<file path="config.mk">
export PLATFORM = ihp-sg13g2
export DESIGN_NAME = stopwatch_ctrl
export DESIGN_NICKNAME = d
export VERILOG_FILES = /design/src/rtl/stopwatch_pkg.sv /design/src/rtl/button_debounce.sv /design/src/rtl/stopwatch_ctrl.sv
export SDC_FILE = /design/constraint.sdc
export NUM_CORES = 1
export LEC_CHECK = 0
export BUFFER_PORTS_ARGS = -buffer_cell sg13g2_buf_2
export CORE_MARGIN = 22
export CORE_UTILIZATION = 55
export DETAILED_ROUTE_END_ITERATION = 8
export PLACE_DENSITY = 0.81
export SLEW_MARGIN = 10
export SYNTH_ARGS = -nofsm -noshare
export SYNTH_HDL_FRONTEND = slang
export SYNTH_SLANG_ARGS = --single-unit
</file>
<file path="constraint.sdc">
create_clock -name clk -period 1.3 [get_ports clk]
set_input_delay 0.065 -clock clk [delete_from_list [all_inputs] [get_ports clk]]
set_output_delay 0.065 -clock clk [all_outputs]
set_load 0.02 [all_outputs]
</file>
<file path="src/rtl/stopwatch_pkg.sv">
`default_nettype none
// ============================================================================
// Module   : stopwatch_pkg
// Brief    : Shared state encoding and default timing constants for the
//            stopwatch controller.
// Revision : 1.0
// ============================================================================
package stopwatch_pkg;

    localparam logic [4:0] c_ST_IDLE_OH  = 5'b00001;
    localparam logic [4:0] c_ST_RUN_OH   = 5'b00010;
    localparam logic [4:0] c_ST_PAUSE_OH = 5'b00100;
    localparam logic [4:0] c_ST_ADJ_OH   = 5'b01000;
    localparam logic [4:0] c_ST_CLEAR_OH = 5'b10000;

    typedef enum logic [4:0] {
        ST_IDLE  = c_ST_IDLE_OH,
        ST_RUN   = c_ST_RUN_OH,
        ST_PAUSE = c_ST_PAUSE_OH,
        ST_ADJ   = c_ST_ADJ_OH,
        ST_CLEAR = c_ST_CLEAR_OH
    } state_t;

    localparam int unsigned c_TICK_DIV_DEFAULT   = 10_000_000;
    localparam int unsigned c_DEB_CYCLES_DEFAULT = 500_000;

endpackage
`default_nettype wire

</file>
<file path="src/rtl/button_debounce.sv">
`default_nettype none
// ============================================================================
// Module   : button_debounce
// Brief    : 2-flop synchronizer, level debouncer and rising-edge press pulse.
// Revision : 1.0
// ============================================================================
module button_debounce
    import stopwatch_pkg::*;
#(
    parameter int unsigned DEB_CYCLES = c_DEB_CYCLES_DEFAULT
) (
    input  logic clk,
    input  logic n_rst,
    input  logic button,
    output logic press
);

    localparam int unsigned          c_CNT_W    = (DEB_CYCLES > 1) ? $clog2(DEB_CYCLES) : 1;
    localparam logic [c_CNT_W-1:0]   c_CNT_LAST = c_CNT_W'(DEB_CYCLES - 1);

    logic               r_sync1;
    logic               r_sync2;
    logic               r_stable;
    logic               r_press;
    logic [c_CNT_W-1:0] r_cnt;
    logic               w_accept;

    // The DEB_CYCLES-th consecutive differing sample flips the accepted level.
    assign w_accept = (r_sync2 != r_stable) && (r_cnt == c_CNT_LAST);

    always_ff @(posedge clk or negedge n_rst) begin
        if (!n_rst) begin
            r_sync1  <= 1'b0;
            r_sync2  <= 1'b0;
            r_stable <= 1'b0;
            r_cnt    <= '0;
            r_press  <= 1'b0;
        end else begin
            r_sync1 <= button;
            r_sync2 <= r_sync1;
            if (r_sync2 == r_stable) begin
                r_cnt <= '0;
            end else if (w_accept) begin
                r_cnt    <= '0;
                r_stable <= r_sync2;
            end else begin
                r_cnt <= r_cnt + 1'b1;
            end
            r_press <= w_accept && r_sync2;
        end
    end

    assign press = r_press;

endmodule
`default_nettype wire

</file>
<file path="src/rtl/stopwatch_ctrl.sv">
`default_nettype none
// ============================================================================
// Module   : stopwatch_ctrl
// Brief    : Stopwatch control FSM: debounced buttons, tick prescaler and
//            registered command pulses to the BCD datapath.
// Revision : 1.0
// ============================================================================
module stopwatch_ctrl
    import stopwatch_pkg::*;
#(
    parameter int unsigned TICK_DIV   = c_TICK_DIV_DEFAULT,
    parameter int unsigned DEB_CYCLES = c_DEB_CYCLES_DEFAULT
) (
    input  logic       clk,
    input  logic       n_rst,
    input  logic       one_button,
    input  logic       ten_button,
    input  logic       pause_button,
    input  logic       clear_button,
    output logic       count_en,
    output logic       add_one,
    output logic       add_ten,
    output logic       clr,
    output logic [4:0] fsm_state
);

    localparam int unsigned        c_PRE_W    = (TICK_DIV > 1) ? $clog2(TICK_DIV) : 1;
    localparam logic [c_PRE_W-1:0] c_PRE_LAST = c_PRE_W'(TICK_DIV - 1);

    logic [3:0]         w_raw;
    logic [3:0]         w_press;
    logic               w_one, w_ten, w_pause, w_clear;

    state_t             r_state, w_state_nxt;
    state_t             r_origin, w_origin_nxt;
    logic               r_ten_sel, w_ten_sel_nxt;
    logic [c_PRE_W-1:0] r_presc, w_presc_nxt;
    logic               w_count_en_nxt;
    logic               r_count_en, r_add_one, r_add_ten, r_clr;

    assign w_raw = {clear_button, pause_button, ten_button, one_button};

    for (genvar gi = 0; gi < 4; gi++) begin : g_btn
        button_debounce #(
            .DEB_CYCLES(DEB_CYCLES)
        ) u_deb (
            .clk   (clk),
            .n_rst (n_rst),
            .button(w_raw[gi]),
            .press (w_press[gi])
        );
    end

    assign w_one   = w_press[0];
    assign w_ten   = w_press[1];
    assign w_pause = w_press[2];
    assign w_clear = w_press[3];

    // Priority clear > pause > ten > one falls out of the if/else ordering.
    always_comb begin
        w_state_nxt    = r_state;
        w_origin_nxt   = r_origin;
        w_ten_sel_nxt  = r_ten_sel;
        w_presc_nxt    = r_presc;
        w_count_en_nxt = 1'b0;
        case (r_state)
            ST_IDLE: begin
                w_presc_nxt = '0;
                if (w_clear) begin
                    w_state_nxt = ST_CLEAR;
                end else if (w_pause) begin
                    w_state_nxt = ST_RUN;
                end else if (w_ten || w_one) begin
                    w_state_nxt   = ST_ADJ;
                    w_origin_nxt  = ST_IDLE;
                    w_ten_sel_nxt = w_ten;
                end
            end
            ST_RUN: begin
                if (w_clear) begin
                    w_state_nxt = ST_CLEAR;
                end else if (w_pause) begin
                    w_state_nxt = ST_PAUSE;
                end else if (r_presc == c_PRE_LAST) begin
                    w_presc_nxt    = '0;
                    w_count_en_nxt = 1'b1;
                end else begin
                    w_presc_nxt = r_presc + 1'b1;
                end
            end
            ST_PAUSE: begin
                if (w_clear) begin
                    w_state_nxt = ST_CLEAR;
                end else if (w_pause) begin
                    w_state_nxt = ST_RUN;
                end else if (w_ten || w_one) begin
                    w_state_nxt   = ST_ADJ;
                    w_origin_nxt  = ST_PAUSE;
                    w_ten_sel_nxt = w_ten;
                end
            end
            ST_ADJ:   w_state_nxt = r_origin;
            ST_CLEAR: w_state_nxt = ST_IDLE;
            default:  w_state_nxt = ST_IDLE;
        endcase
        if (w_state_nxt == ST_CLEAR) begin
            w_presc_nxt = '0;
        end
    end

    always_ff @(posedge clk or negedge n_rst) begin
        if (!n_rst) begin
            r_state    <= ST_IDLE;
            r_origin   <= ST_IDLE;
            r_ten_sel  <= 1'b0;
            r_presc    <= '0;
            r_count_en <= 1'b0;
            r_add_one  <= 1'b0;
            r_add_ten  <= 1'b0;
            r_clr      <= 1'b0;
        end else begin
            r_state    <= w_state_nxt;
            r_origin   <= w_origin_nxt;
            r_ten_sel  <= w_ten_sel_nxt;
            r_presc    <= w_presc_nxt;
            r_count_en <= w_count_en_nxt;
            // ADJ never follows ADJ, so entering it is the only add trigger.
            r_add_ten  <= (w_state_nxt == ST_ADJ) && w_ten_sel_nxt;
            r_add_one  <= (w_state_nxt == ST_ADJ) && !w_ten_sel_nxt;
            r_clr      <= (w_state_nxt == ST_CLEAR);
        end
    end

    assign count_en  = r_count_en;
    assign add_one   = r_add_one;
    assign add_ten   = r_add_ten;
    assign clr       = r_clr;
    assign fsm_state = r_state;

endmodule
`default_nettype wire

</file>
==> summary.txt, run 1 <==
Die
  – Tap Count: 0
  – Horizontal extent of the die: 186 um
  – Floorplan row count: 37
  – Placeable core region: 19900 um^2
  – Height of the die: 186 um
  – Die area: 34700 um^2
  – Ports placed on the boundary: 15
  – Initial core utilization: 0.560

Clock tree
  – Total CTS buffers: 49
  – Register clock-pin slew on the reported worst setup and hold paths: 0.02 ns
  – Number of buffers on the longest clock path: 3
  – Buffer cell driving the clock tree root: sg13g2_buf_8
  – Clock tree from TritonCTS: done
  – H-tree lvl count: 5
  – Clock Sinks: 127
  – Clock network latency to the later pin of the worst-skew pair: 0.37 ns

Worst hold path
  – Start point of the worst min-delay path: clear_button
  – Min-Delay Endpoint: g_btn[3].u_deb.r_sync1
  – Classification of the worst-slack hold path: input pin to register
  – Min-Delay Path Depth: 2

Critical path
  – CP max FO: 3
  – Number of cells on the worst reg-to-reg path: 8
  – Type of the worst setup path: register to register
  – Cell occurring most often along the worst timing path: sg13g2_buf_2
  – Largest delay share family, worst path: simple AND/OR/NAND/NOR gates
  – Register-to-Register Setup Slack: 0.05 ns
  – Arrival time worst endpoint: 1.49 ns
  – Critical Path End Type: register
  – Startpoint types: register
  – Terminus of the critical flop-to-flop path: g_btn[2].u_deb.r_cnt[16]
  – Critical path data required time: 1.54 ns
  – CP cell instances: and4_1 > nand4_1 > buf_2 > nor4_2 > buf_2 > nand2_1 > xor2_1 > nor2_1
  – Slowest cell on the critical path: sg13g2_nor4_2
  – Worst r2r src: g_btn[2].u_deb.r_cnt[3]
  – Number of buffer and inverter stages on the critical path: 2
  – Slowest cell delay on critical path: 0.19 ns

Route
  – DRC: 0
  – Wire per inst: 22.5 um
  – Routed Wire Length: 17100 um
  – Via count: 4661
  – Via-per-instance ratio: 6.14
  – First-pass iteration count of the detailed router: 4
  – DRC marker count from the first detailed-route iteration: 305
  – Antenna Nets Post-Route: 0

Cells and area
  – Filler cell count in the final layout: 846
  – Final cell area excluding filler cells: 13500 um^2
  – Most frequent cells in the layout: sg13g2_dfrbpq_1, sg13g2_nor2_1, sg13g2_buf_1
  – Most frequent standard cell in the layout excluding fill and tap cells: sg13g2_dfrbpq_1
  – Layout Nets: 766
  – Layout cell share with drive strength beyond 1: 0.166
  – Final antenna diode count: 0
  – Synth-to-layout area growth: 21.1%

Synthesis
  – Leading area contributor after synthesis: sg13g2_dfrbpq_1
  – Warnings, synthesis: 1
  – Register area share after synthesis: 0.559
  – Mean Syn Cell Area: 17.8 um^2
  – Ys flop type: sg13g2_dfrbpq_1
  – Number of distinct library cells after synthesis: 32
  – Synthesized instance count: 626
  – Synthesized cell area: 11100 um^2
  – Post-synth net total: 632
  – Proportion of netlist area held by the largest area contributor: 0.559
  – Total of flip-flops plus latches after synthesis: 127
  – Leading cell types by total area after synthesis: sg13g2_dfrbpq_1, sg13g2_nor2_1, sg13g2_xnor2_1, sg13g2_xor2_1, sg13g2_nand3_1

Global routing
  – Total routing usage reported by global routing: 0.0681
  – Overflow after GRT: 0
  – Maximum number of pins on one net before global-route repair: 17
  – Via count of the first global-routing pass: 4769
  – Wire length of the first global-routing pass: 27800 um
  – Antenna violations before repair: 0

Timing
  – Final count of pins violating max slew: 0
  – Part of the cycle the worst path needs: 0.963
  – Worst hold-check slack: 0.163 ns
  – Transition time at the pin with the least slew margin: 0.262 ns
  – Number of max-fanout violations in the final report: 1
  – Clock skew after layout: 0.00866 ns
  – Unrepaired setup endpoints after global routing: true
  – Number of endpoints with negative hold slack in the final report: 0
  – Top achievable clock speed: 0.799 GHz
  – Minimum clock period after layout: 1.25 ns
  – Slew margin rel.: 0.896
  – Endpoints failing setup: 0

Placed design
  – Final weighted congestion of routability-driven global placement: 0.474
  – Placed inst area: 11500 um^2
  – Count of buffers inserted at the top-level ports: 14
  – Estimated wirelength of the detail-placed design: 11500 um

Power and ir drop
  – Static leakage: 505 nW
  – Max VDD drop: 7020 uV
  – PD cells: 783 nW/um^2
  – Post-layout total power: 10.5 mW

Job
  – Max-cap check violation count: 0

Outcome
  – Result of the run: finished, violations left
  – Failing checks: max-fanout violations
## logic make-up (layout without fill, tap and decap cells)
family / Yosys count / in the layout / share of synthesized area
compound gates: 45 / 45 / 0.0418
xor+xnor: 84 / 84 / 0.110
buf+inv: 63 / 196 / 0.0419
flops: 127 / 127 / 0.559
mux: 6 / 6 / 0.00979
simple gates: 301 / 301 / 0.238
## sequential cells by signal, summed over array words and instances (netlist names)
name and count:
g_btn.u_deb.r_cnt 76, r_origin 2, add_one 1, g_btn.u_deb.r_sync1 4
g_btn.u_deb.r_stable 4, add_ten 1, r_presc 24, clr 1
fsm_state 4, count_en 1, g_btn.u_deb.press 4, r_ten_sel 1
g_btn.u_deb.r_sync2 4
## report_power, final
part | internal (mW) | switching [mW]
Sequential | 5.34 | 0.0225
Clock | 3.64 | 1.40
Combinational | 0.0483 | 0.0918
Total | 9.02 | 1.51
## per-layer routing
metal | track usage | routed length, um
Metal3 | 0.101 | 6880
Metal4 | 0.000926 | 500
Metal2 | 0.180 | 9680
Metal5 | 0 | 0
## Yosys cell counts (all sizes together) (6+ instances only)
cell type / n
a21o: 12
a21oi: 11
and2: 14
and4: 6
buf: 31
dfrbpq: 127
inv: 32
mux2: 6
nand2: 39
nand2b: 7
nand3: 35
nand4: 21
nor2: 112
nor2b: 7
nor3: 21
nor4: 23
o21ai: 20
or2: 10
xnor2: 48
xor2: 36
## area by class of cell
type	count	area, um^2	share of cell area
clock inverter	1	5.44	0.000404
multi-input combinational	436	4570	0.339
sequential	127	6240	0.464
inverter	32	176	0.0131
clock buffer	49	1500	0.112
timing repair buffer	114	971	0.0721
## repair_timing
action,in CTS,in global routing
setup endpoints to repair,8,43
gates resized for setup,5,42
cloned,0,0
pin swaps,3,31
endpoints found under the hold margin,5,0
hold buffers,5,0
setup buffers,3,18
## through the flow
step,setup WS (ns),util,instances,setup TNS [ns]
2_1_floorplan,0.0210,-,626,0
3_3_place_gp,0.0277,0.580,683,0
3_5_place_dp,-0.0820,0.580,683,-0.148
4_1_cts,0.00433,0.662,741,0
5_1_grt,-0.0242,0.678,759,-0.134
6_report,0.0487,0.678,759,0
## worst max path at each step
stage | endpoint | startpoint | depth (start not counted)
detailed placement | r_presc[20] | fsm_state[0] | 7
global placement | r_presc[20] | fsm_state[0] | 7
floorplan | r_presc[22] | fsm_state[2] | 9
global route | g_btn[2].u_deb.r_cnt[18] | g_btn[2].u_deb.r_cnt[0] | 7
CTS | r_presc[11] | r_presc[2] | 7
finish | g_btn[2].u_deb.r_cnt[16] | g_btn[2].u_deb.r_cnt[3] | 8
## worst register-to-register path: stages (launching register included)
cell and delay (ns):
sg13g2_dfrbpq_2 0.18, sg13g2_and4_1 0.18, sg13g2_nand4_1 0.11, sg13g2_buf_2 0.12, sg13g2_nor4_2 0.19, sg13g2_buf_2 0.13
sg13g2_nand2_1 0.06, sg13g2_xor2_1 0.10, sg13g2_nor2_1 0.05
(Power assumes the default switching activity.)
==> inputs of run 2 (changes only) <==
- CTS_BUF_LIST: unset -> sg13g2_buf_4 sg13g2_buf_8 sg13g2_buf_16
- SKIP_LAST_GASP: unset -> 1
- TNS_END_PERCENT: unset -> 5
==> summary.txt, run 2 (synthesis results as in run 1) <==
Cells and area
  – Largest registers: g_btn.u_deb.r_cnt: 76 flops, r_presc: 24 flops (unchanged)
  – Most frequent cells in the layout: sg13g2_dfrbpq_1, sg13g2_nor2_1, sg13g2_buf_1 (unchanged)
  – Final core utilization: 0.672 (was 0.678)
  – Most frequent standard cell in the layout excluding fill and tap cells: sg13g2_dfrbpq_1 (unchanged)
  – Final cell area excluding filler cells: 13300 um^2 (was 13500 um^2)
  – Non-Filler Instances: 752 (was 759)
  – Layout cell share with drive strength beyond 1: 0.141 (was 0.166)
  – Flip-flop count of the largest register, all copies and words added: 76 (unchanged)
  – Register name with the most flops: g_btn.u_deb.r_cnt (unchanged)
  – Layout Nets: 759 (was 766)
  – Synth-to-layout area growth: 20.0% (was 21.1%)
  – Final antenna diode count: 0 (unchanged)

Critical path
  – Number of cells on the worst reg-to-reg path: 8 (unchanged)
  – CP max FO: 7 (was 3)
  – Startpoint types: register (unchanged)
  – Register-to-Register Setup Slack: 0.02 ns (was 0.05 ns)
  – Terminus of the critical flop-to-flop path: r_presc[20] (was g_btn[2].u_deb.r_cnt[16])
  – Critical path data required time: 1.55 ns (was 1.54 ns)
  – Critical Path End Type: register (unchanged)
  – Slowest cell on the critical path: sg13g2_dfrbpq_1 (was sg13g2_nor4_2)
  – CP cell instances: nand3_1 > buf_1 > or2_1 > nor4_2 > nand2b_1 > buf_2 > o21ai_1 > a21o_1 (was and4_1 > nand4_1 > buf_2 > nor4_2 > buf_2 > nand2_1 > xor2_1 > nor2_1)
  – Worst r2r src: r_presc[4] (was g_btn[2].u_deb.r_cnt[3])
  – Arrival time worst endpoint: 1.52 ns (was 1.49 ns)
  – Slowest cell delay on critical path: 0.20 ns (was 0.19 ns)
  – Type of the worst setup path: register to register (unchanged)

Route
  – DRC: 0 (unchanged)
  – Routed wl Metal3: 6800 um (was 6880 um)
  – Top Metal Used: Metal5 (was Metal4)
  – Wire per inst: 22.4 um (was 22.5 um)
  – First-pass iteration count of the detailed router: 4 (unchanged)
  – Routed Wire Length: 16800 um (was 17100 um)
  – Via count: 4650 (was 4661)
  – Via-per-instance ratio: 6.18 (was 6.14)
  – Antenna Nets Post-Route: 0 (unchanged)
  – Routed Metal2 length: 9530 um (was 9680 um)
  – DRC marker count from the first detailed-route iteration: 250 (was 305)
  – Routed Metal4 length: 482 um (was 500 um)

Timing
  – Number of endpoints with negative hold slack in the final report: 0 (unchanged)
  – Transition time at the pin with the least slew margin: 0.253 ns (was 0.262 ns)
  – Setup total negative slack: 0 ns (unchanged)
  – Top achievable clock speed: 0.783 GHz (was 0.799 GHz)
  – Final count of pins violating max slew: 0 (unchanged)
  – Worst hold-check slack: 0.162 ns (was 0.163 ns)
  – Worst path setup slack after routing: 0.0233 ns (was 0.0487 ns)
  – Endpoints failing setup: 0 (unchanged)
  – Part of the cycle the worst path needs: 0.982 (was 0.963)
  – Slew margin rel.: 0.899 (was 0.896)
  – Unrepaired setup endpoints after global routing: true (unchanged)
  – Minimum clock period after layout: 1.28 ns (was 1.25 ns)
  – Clock skew after layout: 0.00609 ns (was 0.00866 ns)
  – Number of max-fanout violations in the final report: 1 (unchanged)

Power and ir drop
  – PD cells: 789 nW/um^2 (was 783 nW/um^2)
  – Static leakage: 510 nW (was 505 nW)
  – Post-layout total power: 10.5 mW (about the same)
  – Max VDD drop: 10600 uV (was 7020 uV)

Placed design
  – Placed inst area: 11500 um^2 (unchanged)
  – Count of buffers inserted at the top-level ports: 14 (unchanged)
  – Placed Cells: 683 (unchanged)
  – Post-Place Setup Slack: -0.0820 ns (unchanged)
  – Estimated wirelength of the detail-placed design: 11500 um (unchanged)
  – Final weighted congestion of routability-driven global placement: 0.474 (unchanged)

Clock tree
  – Clock Sinks: 127 (unchanged)
  – Buffer cell driving the clock tree root: sg13g2_buf_8 (unchanged)
  – Clock tree from TritonCTS: done (unchanged)
  – Total CTS buffers: 49 (unchanged)
  – Register clock-pin slew on the reported worst setup and hold paths: 0.02 ns (about the same)
  – H-tree lvl count: 5 (unchanged)
  – Number of buffers on the longest clock path: 3 (unchanged)
  – Clock network latency to the later pin of the worst-skew pair: 0.37 ns (about the same)

Worst hold path
  – Min-Delay Endpoint: g_btn[3].u_deb.r_sync1 (unchanged)
  – Start point of the worst min-delay path: clear_button (unchanged)
  – Classification of the worst-slack hold path: input pin to register (unchanged)
  – Min-Delay Path Depth: 2 (unchanged)

Global routing
  – Wire length of the first global-routing pass: 27600 um (was 27800 um)
  – Maximum number of pins on one net before global-route repair: 17 (unchanged)
  – Via count of the first global-routing pass: 4776 (was 4769)
  – Antenna violations before repair: 0 (unchanged)
  – Total routing usage reported by global routing: 0.0675 (was 0.0681)
  – Overflow after GRT: 0 (unchanged)

Outcome
  – Failing checks: max-fanout violations (unchanged)
  – Result of the run: finished, violations left (unchanged)

Die
  – Tap Count: 0 (unchanged)
  – Horizontal extent of the die: 186 um (unchanged)
  – Die area: 34700 um^2 (unchanged)
  – Floorplan row count: 37 (unchanged)
  – Placeable core region: 19900 um^2 (unchanged)
  – Ports placed on the boundary: 15 (unchanged)
  – Initial core utilization: 0.560 (unchanged)
  – Height of the die: 186 um (unchanged)

Job
  – Max-cap check violation count: 0 (unchanged)
[run 2: changes by cell type in the layout (fill, tap and decap cells not counted), sizes merged]
cell  previous run  this run
buf            158       151
[run 2: layout make-up]
type                       instances  area, um^2
fill                             856        6530
clock inverter                     1        5.44
multi-input combinational        436        4520
timing repair buffer             107         911
sequential                       127        6230
clock buffer                      49        1500
inverter                          32         176
[run 2: worst max-delay path: cells and delay by family, from the launching register on]
kind / cells / cell delay [ns]
compound gates: 2 / 0.21
buf+inv: 2 / 0.23
flops: 1 / 0.20
simple gates: 4 / 0.51
[run 2: how the worst max path moves through the flow]
stage / startpoint / to / slack (ns) / cells after the start
5_1_grt: g_btn[0].u_deb.r_cnt[0] / g_btn[0].u_deb.r_cnt[17] / -0.06 / 7
3_5_place_dp: fsm_state[0] / r_presc[20] / -0.08 / 7
6_report: r_presc[4] / r_presc[20] / 0.02 / 8
4_1_cts: fsm_state[0] / r_origin[2] / -0.04 / 7
2_1_floorplan: fsm_state[2] / r_presc[22] / 0.02 / 9
3_3_place_gp: fsm_state[0] / r_presc[20] / 0.03 / 7
[run 2: metal layers]
| layer | vias up | track usage |
|---|---|---|
| Metal1 | 2446 | - |
| Metal4 | 3 | 0.00172 |
| Metal2 | 2101 | 0.177 |
| Metal5 | - | 0 |
| Metal3 | 100 | 0.100 |
[run 2: report_power, final]
| part | internal [mW] | switching [mW] |
|---|---|---|
| clock network | 3.64 | 1.40 |
| logic | 0.0480 | 0.0918 |
| registers | 5.33 | 0.0225 |
| total | 9.02 | 1.51 |
[run 2: repair_timing]
item | 4_1_cts | 5_1_grt
setup buffers | 2 | 12
pin swaps | 2 | 18
hold endpoints to repair | 5 | 0
gates resized for setup | 2 | 24
hold buffers | 5 | 0
endpoints found under the setup margin | 8 | 40
==> inputs of run 3 (changes only) <==
- ABC_AREA: unset -> 1
- CORE_MARGIN: 22 -> unset
==> summary.txt, run 3 <==
Cells and area
  – Synth-to-layout area growth: 29.1% (was 20.0%)
  – Register Area: 6230 um^2 (about the same)
  – Flip-flop count of the largest register, all copies and words added: 76 (unchanged)
  – Final cell area excluding filler cells: 13700 um^2 (was 13300 um^2)
  – Layout Nets: 941 (was 759)
  – Layout cell share with drive strength beyond 1: 0.128 (was 0.141)
  – Final antenna diode count: 0 (unchanged)
  – Final core utilization: 0.728 (was 0.672)
  – Filler cell count in the final layout: 758 (was 856)
  – Largest registers: g_btn.u_deb.r_cnt: 76 flops, r_presc: 24 flops (unchanged)
  – Most frequent standard cell in the layout excluding fill and tap cells: sg13g2_buf_1 (was sg13g2_dfrbpq_1)
  – Most frequent cells in the layout: sg13g2_buf_1, sg13g2_dfrbpq_1, sg13g2_inv_1 (was sg13g2_dfrbpq_1, sg13g2_nor2_1, sg13g2_buf_1)
  – Area occupied by multi-input gates: 3800 um^2 (was 4520 um^2)
  – Register name with the most flops: g_btn.u_deb.r_cnt (unchanged)

Clock tree
  – Clock Sinks: 127 (unchanged)
  – Clock network latency to the later pin of the worst-skew pair: 0.56 ns (was 0.37 ns)
  – Total CTS buffers: 49 (unchanged)
  – Register clock-pin slew on the reported worst setup and hold paths: 0.04 ns (was 0.02 ns)
  – Buffer cell driving the clock tree root: sg13g2_buf_4 (was sg13g2_buf_8)
  – Number of buffers on the longest clock path: 3 (unchanged)
  – H-tree lvl count: 5 (unchanged)
  – Clock tree from TritonCTS: done (unchanged)

Outcome
  – Failing checks: max-fanout violations, negative setup slack (was max-fanout violations)
  – Result of the run: finished, violations left (unchanged)

Route
  – Via count: 5608 (was 4650)
  – First-pass iteration count of the detailed router: 5 (was 4)
  – DRC: 0 (unchanged)
  – Via-per-instance ratio: 6.00 (was 6.18)
  – Routed Metal2 length: 11300 um (was 9530 um)
  – Routed wl Metal3: 7670 um (was 6800 um)
  – DRC marker count from the first detailed-route iteration: 380 (was 250)
  – Antenna Nets Post-Route: 0 (unchanged)
  – Wire per inst: 21.7 um (was 22.4 um)
  – Routed Metal4 length: 1260 um (was 482 um)
  – Routed Wire Length: 20300 um (was 16800 um)

Placed design
  – Placed inst area: 12000 um^2 (was 11500 um^2)
  – Post-Place Setup Slack: -0.238 ns (was -0.0820 ns)
  – Final weighted congestion of routability-driven global placement: 0.455 (was 0.474)
  – Count of buffers inserted at the top-level ports: 14 (unchanged)
  – Estimated wirelength of the detail-placed design: 13400 um (was 11500 um)

Synthesis
  – Synthesized cell area: 10600 um^2 (was 11100 um^2)
  – Leading cell types by total area after synthesis: sg13g2_dfrbpq_1, sg13g2_nor2_1, sg13g2_nor3_1, sg13g2_inv_1, sg13g2_nand2_1 (was sg13g2_dfrbpq_1, sg13g2_nor2_1, sg13g2_xnor2_1, sg13g2_xor2_1, sg13g2_nand3_1)
  – Number of distinct library cells after synthesis: 27 (was 32)
  – Total of flip-flops plus latches after synthesis: 127 (unchanged)
  – Ys flop type: sg13g2_dfrbpq_1 (unchanged)
  – Leading area contributor after synthesis: sg13g2_dfrbpq_1 (unchanged)
  – Most frequent cells after synthesis: sg13g2_dfrbpq_1, sg13g2_inv_1, sg13g2_nor2_1 (was sg13g2_dfrbpq_1, sg13g2_nor2_1, sg13g2_xnor2_1)
  – Most used standard cell by instance count after synthesis: sg13g2_dfrbpq_1 (unchanged)
  – Synthesized instance count: 657 (was 626)
  – Post-synth net total: 663 (was 632)
  – Proportion of netlist area held by the largest area contributor: 0.586 (was 0.559)
  – Warnings, synthesis: 1 (unchanged)
  – Register area share after synthesis: 0.586 (was 0.559)
  – Mean Syn Cell Area: 16.1 um^2 (was 17.8 um^2)

Global routing
  – Antenna violations before repair: 0 (unchanged)
  – Maximum number of pins on one net before global-route repair: 17 (unchanged)
  – Via count of the first global-routing pass: 5416 (was 4776)
  – Overflow after GRT: 0 (unchanged)
  – Total routing usage reported by global routing: 0.0914 (was 0.0675)
  – Wire length of the first global-routing pass: 32900 um (was 27600 um)

Critical path
  – Register-to-Register Setup Slack: -0.30 ns (was 0.02 ns)
  – Startpoint types: register (unchanged)
  – Terminus of the critical flop-to-flop path: r_presc[17] (was r_presc[20])
  – Worst r2r src: r_presc[1] (was r_presc[4])
  – Arrival time worst endpoint: 2.03 ns (was 1.52 ns)
  – Type of the worst setup path: register to register (unchanged)
  – Critical Path End Type: register (unchanged)
  – CP max FO: 4 (was 7)
  – Critical path data required time: 1.74 ns (was 1.55 ns)
  – Number of cells on the worst reg-to-reg path: 13 (was 8)

Timing
  – Number of max-fanout violations in the final report: 1 (unchanged)
  – Clock skew after layout: 0.00826 ns (was 0.00609 ns)
  – Worst path setup slack after routing: -0.296 ns (was 0.0233 ns)
  – Slew margin rel.: 0.867 (was 0.899)
  – Transition time at the pin with the least slew margin: 0.334 ns (was 0.253 ns)
  – Worst hold-check slack: 0.194 ns (was 0.162 ns)
  – Part of the cycle the worst path needs: 1.23 (was 0.982)
  – Endpoints failing setup: 63 (was 0)
  – Top achievable clock speed: 0.627 GHz (was 0.783 GHz)
  – Final count of pins violating max slew: 0 (unchanged)
  – Minimum clock period after layout: 1.60 ns (was 1.28 ns)
  – Unrepaired setup endpoints after global routing: true (unchanged)
  – Number of endpoints with negative hold slack in the final report: 0 (unchanged)

Die
  – Height of the die: 174 um (was 186 um)
  – Horizontal extent of the die: 174 um (was 186 um)
  – Ports placed on the boundary: 15 (unchanged)
  – Floorplan row count: 36 (was 37)
  – Tap Count: 0 (unchanged)
  – Die area: 30200 um^2 (was 34700 um^2)
  – Initial core utilization: 0.564 (was 0.560)
  – Placeable core region: 18800 um^2 (was 19900 um^2)

Worst hold path
  – Min-Delay Path Depth: 0 (was 2)
  – Min-Delay Endpoint: g_btn[1].u_deb.r_sync2 (was g_btn[3].u_deb.r_sync1)
  – Classification of the worst-slack hold path: register to register (was input pin to register)
  – Start point of the worst min-delay path: g_btn[1].u_deb.r_sync1 (was clear_button)

Power and ir drop
  – Post-layout total power: 9.57 mW (was 10.5 mW)
  – Max VDD drop: 11600 uV (was 10600 uV)
  – PD cells: 699 nW/um^2 (was 789 nW/um^2)
  – Static leakage: 423 nW (was 510 nW)

Job
  – Max-cap check violation count: 0 (unchanged)
[run 3: cell count changes in the layout (fill, tap and decap cells not counted), moves of 32 or more]
cell / before / now
sg13g2_xnor2_1: 48 / 4
sg13g2_nor3_1: 18 / 65
sg13g2_buf_1: 70 / 201
sg13g2_inv_1: 32 / 108
sg13g2_xor2_1: 36 / 4
sg13g2_buf_8: 34 / 1
[run 3: worst max path at each step]
stage,start,endpoint,slack (ns),cells after the start
3_3_place_gp,g_btn[3].u_deb.r_cnt[1],g_btn[3].u_deb.r_cnt[16],-0.12,10
2_1_floorplan,g_btn[1].u_deb.r_cnt[0],g_btn[1].u_deb.r_cnt[18],-0.22,10
3_5_place_dp,r_presc[0],r_presc[23],-0.24,13
6_report,r_presc[1],r_presc[17],-0.30,13
5_1_grt,r_presc[1],r_presc[17],-0.40,13
4_1_cts,g_btn[2].u_deb.r_cnt[2],g_btn[2].u_deb.r_cnt[15],-0.23,14
[run 3: power breakdown]
part | internal (mW) | total, mW | switching [mW]
logic | 0.0619 | 0.170 | 0.108
clock network | 2.78 | 4.08 | 1.30
registers | 5.31 | 5.32 | 0.0112
total | 8.15 | 9.57 | 1.42
[run 3: cell families (layout without fill, tap and decap cells)]
group / count (synthesis) / count (layout) / synth area share
xor+xnor: 8 / 8 / 0.0109
compound gates: 49 / 49 / 0.0446
buf+inv: 118 / 395 / 0.0623
simple gates: 355 / 355 / 0.296
flops: 127 / 127 / 0.586
[run 3: critical path, cell delays in order (launching register included)]
cell	delay [ns]
sg13g2_dfrbpq_2	0.20
sg13g2_nand2_2	0.06
sg13g2_nor2_2	0.07
sg13g2_nand3_1	0.12
sg13g2_nor2_2	0.10
sg13g2_nand2_2	0.09
sg13g2_nor3_2	0.14
sg13g2_inv_2	0.06
sg13g2_nor2_2	0.06
sg13g2_nand3_1	0.14
sg13g2_nor3_2	0.15
sg13g2_nand2_2	0.09
sg13g2_nor3_1	0.10
sg13g2_nand2b_1	0.10
[run 3: through the flow]
stage	setup TNS (ns)	cells
floorplan	-3.55	657
global placement	-2.59	839
detailed placement	-6.13	839
CTS	-7.59	925
global route	-19.69	934
finish	-10.34	934
[run 3: routing by layer]
layer,vias up,share of wire,track usage
Metal1,2811,-,-
Metal2,2552,0.56,0.255
Metal5,-,0,0
Metal3,245,0.38,0.123
Metal4,0,0.062,0.00402
[run 3: cell type report]
type                       count  area share
timing repair buffer         236       0.136
multi-input combinational    412       0.277
sequential                   127       0.455
clock inverter                 1    0.000398
inverter                     109      0.0436
clock buffer                  49      0.0880
[run 3: what timing repair did]
action                     in CTS  in global routing
setup endpoints to repair      56                 78
pin swaps                       4                 17
resized for setup               4                 17
setup buffers                  27                 11
hold endpoints to repair       24                  0
hold buffers                    9                  0
